$ cat src/rtl/spi_av_pkg.sv
// Shared constants and FSM state type for the SPI-bridge Avalon-MM master sequencer.
package spi_av_pkg;

    localparam int unsigned SPI_WORD_W  = 32;
    localparam logic [7:0]  SPI_TX_ADDR = 8'h00;
    localparam logic [7:0]  SPI_RX_ADDR = 8'h04;

    typedef enum logic [2:0] {
        ST_IDLE,
        ST_WRITE,
        ST_WAIT_IRQ,
        ST_READ,
        ST_RESP
    } spi_av_state_t;

endpackage

$ cat src/rtl/spi_av_master.sv
// Runs one SPI word transaction per request on the bridge's Avalon slave:
// write TX word, wait for irq (with timeout), read RX word, return it.
module spi_av_master
    import spi_av_pkg::*;
#(
    parameter logic [7:0]  WR_ADDR = SPI_TX_ADDR,
    parameter logic [7:0]  RD_ADDR = SPI_RX_ADDR,
    parameter int unsigned TIMEOUT = 4096
) (
    input  logic                  i_clk,
    input  logic                  i_reset,
    input  logic                  i_req_valid,
    output logic                  o_req_ready,
    input  logic [SPI_WORD_W-1:0] i_req_data,
    input  logic                  i_req_discard,
    output logic                  o_rsp_valid,
    input  logic                  i_rsp_ready,
    output logic [SPI_WORD_W-1:0] o_rsp_data,
    output logic                  o_rsp_timeout,
    output logic [7:0]            o_av_address,
    output logic                  o_av_chip_select,
    output logic                  o_av_write,
    output logic                  o_av_read,
    output logic [SPI_WORD_W-1:0] o_av_write_data,
    input  logic                  i_av_wait_request,
    input  logic [SPI_WORD_W-1:0] i_av_read_data,
    input  logic                  i_irq,
    output logic                  o_busy,
    output logic [15:0]           o_timeout_count
);

    localparam logic [15:0] TMO_LOAD = 16'(TIMEOUT - 1);

    spi_av_state_t         r_state;
    spi_av_state_t         w_next_state;
    logic [SPI_WORD_W-1:0] r_tx_data;
    logic [SPI_WORD_W-1:0] r_rsp_data;
    logic                  r_discard;
    logic                  r_rsp_timeout;
    logic [15:0]           r_tmo_cnt;
    logic [15:0]           r_timeout_count;
    logic                  w_accept;
    logic                  w_wr_done;
    logic                  w_rd_done;
    logic                  w_expired;

    assign w_accept  = (r_state == ST_IDLE) && i_req_valid;
    assign w_wr_done = (r_state == ST_WRITE) && !i_av_wait_request;
    assign w_rd_done = (r_state == ST_READ) && !i_av_wait_request;
    // irq has priority over expiry on the cycle the counter reaches zero
    assign w_expired = (r_state == ST_WAIT_IRQ) && !i_irq && (r_tmo_cnt == '0);

    always_ff @(posedge i_clk) begin
        if (i_reset) begin
            r_state <= ST_IDLE;
        end else begin
            r_state <= w_next_state;
        end
    end

    always_comb begin
        w_next_state     = r_state;
        o_req_ready      = 1'b0;
        o_rsp_valid      = 1'b0;
        o_av_address     = '0;
        o_av_chip_select = 1'b0;
        o_av_write       = 1'b0;
        o_av_read        = 1'b0;
        o_av_write_data  = '0;
        case (r_state)
            ST_IDLE: begin
                o_req_ready = 1'b1;
                if (i_req_valid) w_next_state = ST_WRITE;
            end
            ST_WRITE: begin
                o_av_chip_select = 1'b1;
                o_av_write       = 1'b1;
                o_av_address     = WR_ADDR;
                o_av_write_data  = r_tx_data;
                if (!i_av_wait_request) w_next_state = ST_WAIT_IRQ;
            end
            ST_WAIT_IRQ: begin
                if (i_irq) begin
                    w_next_state = ST_READ;
                end else if (r_tmo_cnt == '0) begin
                    w_next_state = r_discard ? ST_IDLE : ST_RESP;
                end
            end
            ST_READ: begin
                o_av_chip_select = 1'b1;
                o_av_read        = 1'b1;
                o_av_address     = RD_ADDR;
                if (!i_av_wait_request) w_next_state = r_discard ? ST_IDLE : ST_RESP;
            end
            ST_RESP: begin
                o_rsp_valid = 1'b1;
                if (i_rsp_ready) w_next_state = ST_IDLE;
            end
            default: w_next_state = ST_IDLE;
        endcase
    end

    always_ff @(posedge i_clk) begin
        if (i_reset) begin
            r_tx_data       <= '0;
            r_discard       <= 1'b0;
            r_rsp_data      <= '0;
            r_rsp_timeout   <= 1'b0;
            r_tmo_cnt       <= '0;
            r_timeout_count <= '0;
        end else begin
            if (w_accept) begin
                r_tx_data <= i_req_data;
                r_discard <= i_req_discard;
            end
            if (w_wr_done) begin
                r_tmo_cnt <= TMO_LOAD;
            end else if ((r_state == ST_WAIT_IRQ) && (r_tmo_cnt != '0)) begin
                r_tmo_cnt <= r_tmo_cnt - 16'd1;
            end
            if (w_rd_done) begin
                r_rsp_data    <= i_av_read_data;
                r_rsp_timeout <= 1'b0;
            end else if (w_expired) begin
                r_rsp_data    <= '0;
                r_rsp_timeout <= 1'b1;
                if (r_timeout_count != '1) r_timeout_count <= r_timeout_count + 16'd1;
            end
        end
    end

    assign o_rsp_data      = r_rsp_data;
    assign o_rsp_timeout   = r_rsp_timeout;
    assign o_busy          = (r_state != ST_IDLE);
    assign o_timeout_count = r_timeout_count;

endmodule

$ cat config.mk
export PLATFORM = ihp-sg13g2
export DESIGN_NAME = spi_av_master
export DESIGN_NICKNAME = d
export VERILOG_FILES = /design/src/rtl/spi_av_pkg.sv /design/src/rtl/spi_av_master.sv
export SDC_FILE = /design/constraint.sdc
export NUM_CORES = 1
export LEC_CHECK = 0
export ABC_AREA = 1
export ABC_CLOCK_PERIOD_IN_PS = 3300
export BUFFER_PORTS_ARGS = -buffer_cell sg13g2_buf_2
export CAP_MARGIN = 10
export CORE_UTILIZATION = 51
export CTS_BUF_LIST = sg13g2_buf_16
export CTS_CLUSTER_DIAMETER = 40
export DETAILED_ROUTE_END_ITERATION = 12
export PLACE_DENSITY = 0.8
export SETUP_SLACK_MARGIN = 0.5
export SLEW_MARGIN = 20
export SYNTH_ARGS = -nofsm -noshare
export SYNTH_HDL_FRONTEND = slang
export SYNTH_SLANG_ARGS = --single-unit
$ cat constraint.sdc
create_clock -name i_clk -period 3.3 [get_ports i_clk]
set_clock_uncertainty 0.2 [all_clocks]
set_input_delay 0.825 -clock i_clk [delete_from_list [all_inputs] [get_ports i_clk]]
set_output_delay 0.825 -clock i_clk [all_outputs]
set_load 0.05 [all_outputs]
==> results of run 1 <==
==> sequential cells by signal (all words and copies together), names as in the netlist <==
register	cells
r_state	3
r_discard	1
r_tx_data	32
o_timeout_count	16
o_rsp_data	32
r_tmo_cnt	16
o_rsp_timeout	1
==> cells in the mapped netlist (7+ instances only) <==
cell / n / area [sq um]
nand2_1: 112 / 813
a21oi_1: 75 / 680
o21ai_1: 41 / 372
inv_1: 68 / 370
buf_1: 38 / 276
nand3_1: 34 / 308
xnor2_1: 16 / 232
nor2b_1: 10 / 90.7
nor2_1: 83 / 602
dfrbpq_1: 101 / 4950
nor2_2: 7 / 76.2
nand2_2: 7 / 76.2
nor3_2: 7 / 114
==> layout make-up <==
class | instances | share of cell area
Sequential cell | 101 | 0.403
Multi-Input combinational cell | 409 | 0.289
Timing Repair Buffer | 205 | 0.144
Tie cell | 108 | 0.0638
Clock buffer | 17 | 0.0627
Inverter | 71 | 0.0325
Clock inverter | 11 | 0.00487
==> report_power, final <==
group	switching, mW	internal [mW]	total [mW]
combinational	0.775	0.386	1.16
clock	0.370	0.753	1.12
sequential	0.0764	1.99	2.06
==> worst max-delay path: stages (launching register included) <==
cell and delay, ps:
dfrbpq_1 200, inv_1 60, nand2_1 130, nor2_1 150, inv_1 180, buf_1 180, buf_1 180, nor2_1 100
buf_2 170
==> worst min path at each step <==
stage	cells after the start	start	to	slack [ps]
2_1_floorplan	2	r_tx_data[0]	r_tx_data[0]	70
3_3_place_gp	2	r_tx_data[26]	r_tx_data[26]	80
3_5_place_dp	2	r_tx_data[13]	r_tx_data[13]	80
4_1_cts	2	r_tx_data[13]	r_tx_data[13]	90
5_1_grt	2	r_tx_data[13]	r_tx_data[13]	110
6_report	2	r_tx_data[27]	r_tx_data[27]	90
==> cells by family (layout without fill, tap and decap cells) <==
group	Yosys count	after routing	share of synthesized area
and+or+nand+nor	275	275	0.242
AOI/OAI and AO/OA	117	117	0.115
buffers and inverters	114	304	0.0825
DFF	101	101	0.533
xor gates and xnor gates	17	17	0.0266
other	2	108	0.00156
==> per-layer routing <==
metal | GRT usage | part of all wire | wire length (um) | vias to the layer above
Metal5 | 0 | 0 | 0 | -
Metal1 | - | - | - | 2531
Metal2 | 0.258 | 0.60 | 11600 | 2066
Metal4 | 0.00285 | 0.035 | 681 | 0
Metal3 | 0.122 | 0.37 | 7130 | 108
==> per-stage QoR <==
stage / power (mW) / cell area, sq um / std cells / worst slack [ps]
2_1_floorplan: 2.94 / 10100 / 732 / 911
3_3_place_gp: 3.17 / 11500 / 894 / 1050
3_5_place_dp: 3.23 / 11500 / 894 / 958
4_1_cts: 4.36 / 12300 / 922 / 711
5_1_grt: 4.54 / 12300 / 922 / 523
6_report: 4.35 / 12300 / 922 / 722
==> placed cells by master (no fill, tap or decap), types with 7 or more instances in the layout <==
master	count
nor2b_1	10
nor2_2	7
tielo	7
buf_2	158
buf_1	47
buf_16	17
dfrbpq_1	101
tiehi	101
nand2_2	7
a21oi_1	75
nor3_2	7
nor2_1	83
o21ai_1	41
xnor2_1	16
nand2_1	112
nand3_1	34
inv_1	79
==> flow_summary.yaml, run 1 <==
layout:
  filler_cell_count: 872
  regArea_sq_um: 4950
  diodes: 0
  fin_nets: 984
  multi_input_area_sq_um: 3560
  utilization: 0.691
  area_growth_pct: 32.4
  drive_above_1_share: 0.217
outcome:
  violations: "fanout limit"
  outcome: "finished, violations left"
worst_setup_path:
  cp-start-kind: "flip-flop"
  rr_worst_depth: 16
  worstPathRequired_ps: 2270
  r2r_end: "o_timeout_count[6]"
  path_class: "reg -> out"
  crit_fanout: 8
  endpoint: "o_av_write_data[22]"
  arrival_ps: 1550
  endpoint_kind: "primary output"
  ff2ff_setup_slack_ps: 950
  r2r_start: "r_tmo_cnt[0]"
  crit_start: "r_state[2]"
timing:
  holdWs_ps: 90.1
  rsz0062_at_grt: "no"
  maxSlewViolCount: 0
  drv_fanout: 1
  setup_violations: 0
  layout_min_cycle_time_ps: 2580
  hold_viol: 0
  slew_headroom: 0.854
  fin_setup_tns_ps: 0
  fin_crit_sh: 0.781
  worst_pin_slew_ps: 365
  fmax_ghz: 0.388
detailed_routing:
  routed-via-count: 4705
  drtIter0Drc: 326
  wl_um: 19400
  viasPerCell: 5.10
  wl_per_cell_um: 21.0
  final_antenna_net_count: 0
  drcViolationCount: 0
  drt-pass1-iter-count: 4
job:
  drv_cap: 0
clock_network:
  cts_root_buffer: "buf_16"
  cts_hold_repair.buffers: 0
  h-tree-depth: 4
  ctsResizeCount: 0
  clk_pin_slew_worst_paths_ps: 30
  postCtsSetupRepairBufs: 0
  clock_path_buffers: 2
  cts_tree: "done"
  cts.sink_count: 101
  cts_buffers: 17
  clock_latency_ps: 220
yosys:
  ys_types: 28
  yosysWarnings: 1
  avgSynthCellArea_sq_um: 14.8
  synth_flop_cell: "dfrbpq_1"
  synthCells: 626
  synth-seq-cells: 101
  ys_seq_area_frac: 0.533
  syn-cell-area_sq_um: 9280
global_routing:
  antenna_found_initial: 0
  grt_max_degree: 17
  grt_pass1_vias: 4739
  grt.total_usage: 0.0918
  grt_first_pass_wirelength_um: 30500
  gr-total-overflow: 0
die:
  core-area_sq_um: 17800
  pin_count: 166
  fp.dieH_um: 170
  placementRows: 35
  die_x_um: 170
  start_util: 0.522
  tap_cells: 0
  die_area_sq_um: 28900
placement:
  hpwl_um: 15700
  io_buffers: 158
  gp_congestion: 0.551
power:
  ir_drop_mv: 7.86
  p_leak_nw: 414
  pwr_density_cell_nw_per_um2: 354
hold_path:
  hold_class: "reg -> reg"
(Power assumes the default switching activity.)
==> inputs of run 2 (changes only) <==
--- a/config.mk
+++ b/config.mk
@@ -6,14 +6,14 @@
 export NUM_CORES = 1
 export LEC_CHECK = 0
 export ABC_AREA = 1
-export ABC_CLOCK_PERIOD_IN_PS = 3300
+export ABC_CLOCK_PERIOD_IN_PS = 2100
 export BUFFER_PORTS_ARGS = -buffer_cell sg13g2_buf_2
 export CAP_MARGIN = 10
-export CORE_UTILIZATION = 51
+export CORE_UTILIZATION = 48
 export CTS_BUF_LIST = sg13g2_buf_16
 export CTS_CLUSTER_DIAMETER = 40
 export DETAILED_ROUTE_END_ITERATION = 12
-export PLACE_DENSITY = 0.8
+export PLACE_DENSITY = 0.79
 export SETUP_SLACK_MARGIN = 0.5
 export SLEW_MARGIN = 20
 export SYNTH_ARGS = -nofsm -noshare
==> constraint.sdc (replaced) <==
create_clock -name i_clk -period 2.1 [get_ports i_clk]
set_clock_uncertainty 0.2 [all_clocks]
set_input_delay 0.525 -clock i_clk [delete_from_list [all_inputs] [get_ports i_clk]]
set_output_delay 0.525 -clock i_clk [all_outputs]
set_load 0.05 [all_outputs]
==> flow_summary.yaml, run 2 (same netlist as run 1, synthesis figures left out) <==
outcome:
  outcome: "finished, violations left"
  violations: "fanout limit"
layout:
  filler_cell_count: 600
  final_common_cell: "buf_2"
  area_growth_pct: 63.0
  utilization: 0.802
  diodes: 0
  final_cell_mix: "buf_2, buf_1, tiehi"
  fin_nets: 1125
  stdcell_area_sq_um: 15100
  fin_cells: 1067
  drive_above_1_share: 0.403
power:
  power_frac_seq: 0.377
  power_switching_mw: 2.73
  p_clk_frac: 0.212
  combPwrFrac: 0.411
  ir_drop_mv: 9.39
  pwr_density_cell_nw_per_um2: 573
  p_sw_frac: 0.315
  p_leak_nw: 404
  internal_power_mw: 5.94
  total_power_mw: 8.68
die:
  fp.dieH_um: 174
  start_util: 0.492
  die_x_um: 174
  core-area_sq_um: 18900
  placementRows: 36
  tap_cells: 0
  pin_count: 166
  die_area_sq_um: 30300
placement:
  pre_cts_slack_ps: 60.4
  dp_cells: 904
  placed_area_sq_um: 11700
  io_buffers: 158
  gp_congestion: 0.504
  hpwl_um: 15400
timing:
  setup_violations: 0
  fin_setup_tns_ps: 0
  worst_pin_slew_ps: 363
  fin_crit_sh: 0.998
  slew_headroom: 0.855
  rsz0062_at_grt: "yes"
  fmax_ghz: 0.477
  fin_ws_ps: 4.36
  holdWs_ps: 95.1
  hold_viol: 0
  layout_min_cycle_time_ps: 2100
  drv_fanout: 1
  maxSlewViolCount: 0
detailed_routing:
  drcViolationCount: 0
  drt-pass1-iter-count: 5
  wl_metal3_um: 9540
  drtIter0Drc: 519
  dr_wl_metal4_um: 4550
  wl_per_cell_um: 28.6
  drt-metal2-wl_um: 16400
  final_antenna_net_count: 0
  routed-via-count: 6262
  viasPerCell: 5.87
  wl_um: 30500
clock_network:
  cts.sink_count: 101
  cts_root_buffer: "buf_16"
  cts_tree: "done"
  clock_latency_ps: 220
  clock_path_buffers: 2
  h-tree-depth: 4
  cts_buffers: 17
  clk_pin_slew_worst_paths_ps: 30
worst_setup_path:
  crit_start: "r_tmo_cnt[0]"
  crit_fanout: 2
  r2r_start: "r_tmo_cnt[0]"
  endpoint_kind: "flip-flop"
  arrival_ps: 1990
  worstPathRequired_ps: 2000
  cp-start-kind: "flip-flop"
  path_class: "reg -> reg"
global_routing:
  antenna_found_initial: 0
  grt_pass1_vias: 5379
  grt_max_degree: 17
  gr-total-overflow: 0
  grt.total_usage: 0.108
  grt_first_pass_wirelength_um: 37500
hold_path:
  min_from: "o_rsp_data[5]"
  hold_class: "reg -> reg"
job:
  drv_cap: 0
[run 2: changes by cell type in the layout (fill, tap and decap cells not counted), moves of 8 or more]
cell	before	now
buf_1	47	125
nor2_1	83	21
nor2_2	7	69
buf_8	0	61
nand2_1	112	64
nand2_2	7	55
a21oi_1	75	42
a21oi_2	0	33
dfrbpq_1	101	93
dfrbpq_2	0	8
[run 2: power groups by stage]
stage | registers (mW) | logic (mW) | clock network (mW)
2_1_floorplan | 3.30 | 1.47 | 0
3_3_place_gp | 3.26 | 1.87 | 0
3_5_place_dp | 3.27 | 1.91 | 0
4_1_cts | 3.24 | 2.79 | 1.82
5_1_grt | 3.29 | 3.74 | 1.92
6_report | 3.27 | 3.57 | 1.84
[run 2: final cells by class]
type	count	area (sq um)	area share
Clock buffer	17	771	0.0509
Inverter	71	428	0.0283
Clock inverter	15	81.6	0.00539
Tie cell	108	784	0.0518
Sequential cell	101	4960	0.328
Multi-Input combinational cell	409	4180	0.276
Timing Repair Buffer	346	3930	0.260
[run 2: critical path, cell delays in order, from the launching register on]
cell and delay (ps):
dfrbpq_2 180, nor2_2 70, nand2_2 70, nor2_2 70, nand2_2 60, nor3_2 110, buf_1 110, buf_1 70
buf_2 70, buf_1 70, buf_1 70, buf_1 70, buf_1 90, buf_1 90, buf_1 70, buf_1 80
buf_1 100, xnor2_1 110, nand3_1 110, nor2b_2 110
[run 2: path summary, 6_finish.rpt]
path	to	cells after the start	slack [ps]
setup / recovery	r_tmo_cnt[7]	19	4
hold / removal	o_rsp_data[5]	2	100
setup reg to reg	r_tmo_cnt[7]	19	4
hold reg to reg	o_rsp_data[5]	2	100
[run 2: per-layer routing]
layer	track usage	part of all wire	vias up
Metal5	0	0	-
Metal1	-	-	2822
Metal3	0.124	0.31	534
Metal2	0.320	0.54	2906
Metal4	0.0160	0.15	0
[run 2: timing repair]
| item | 4_1_cts | 5_1_grt |
|---|---|---|
| hold buffers | 0 | 0 |
| setup buffers | 103 | 28 |
| pin swaps | 80 | 55 |
| gates resized for setup | 161 | 115 |
| cloned | 0 | 0 |
| setup endpoints to repair | 99 | 135 |
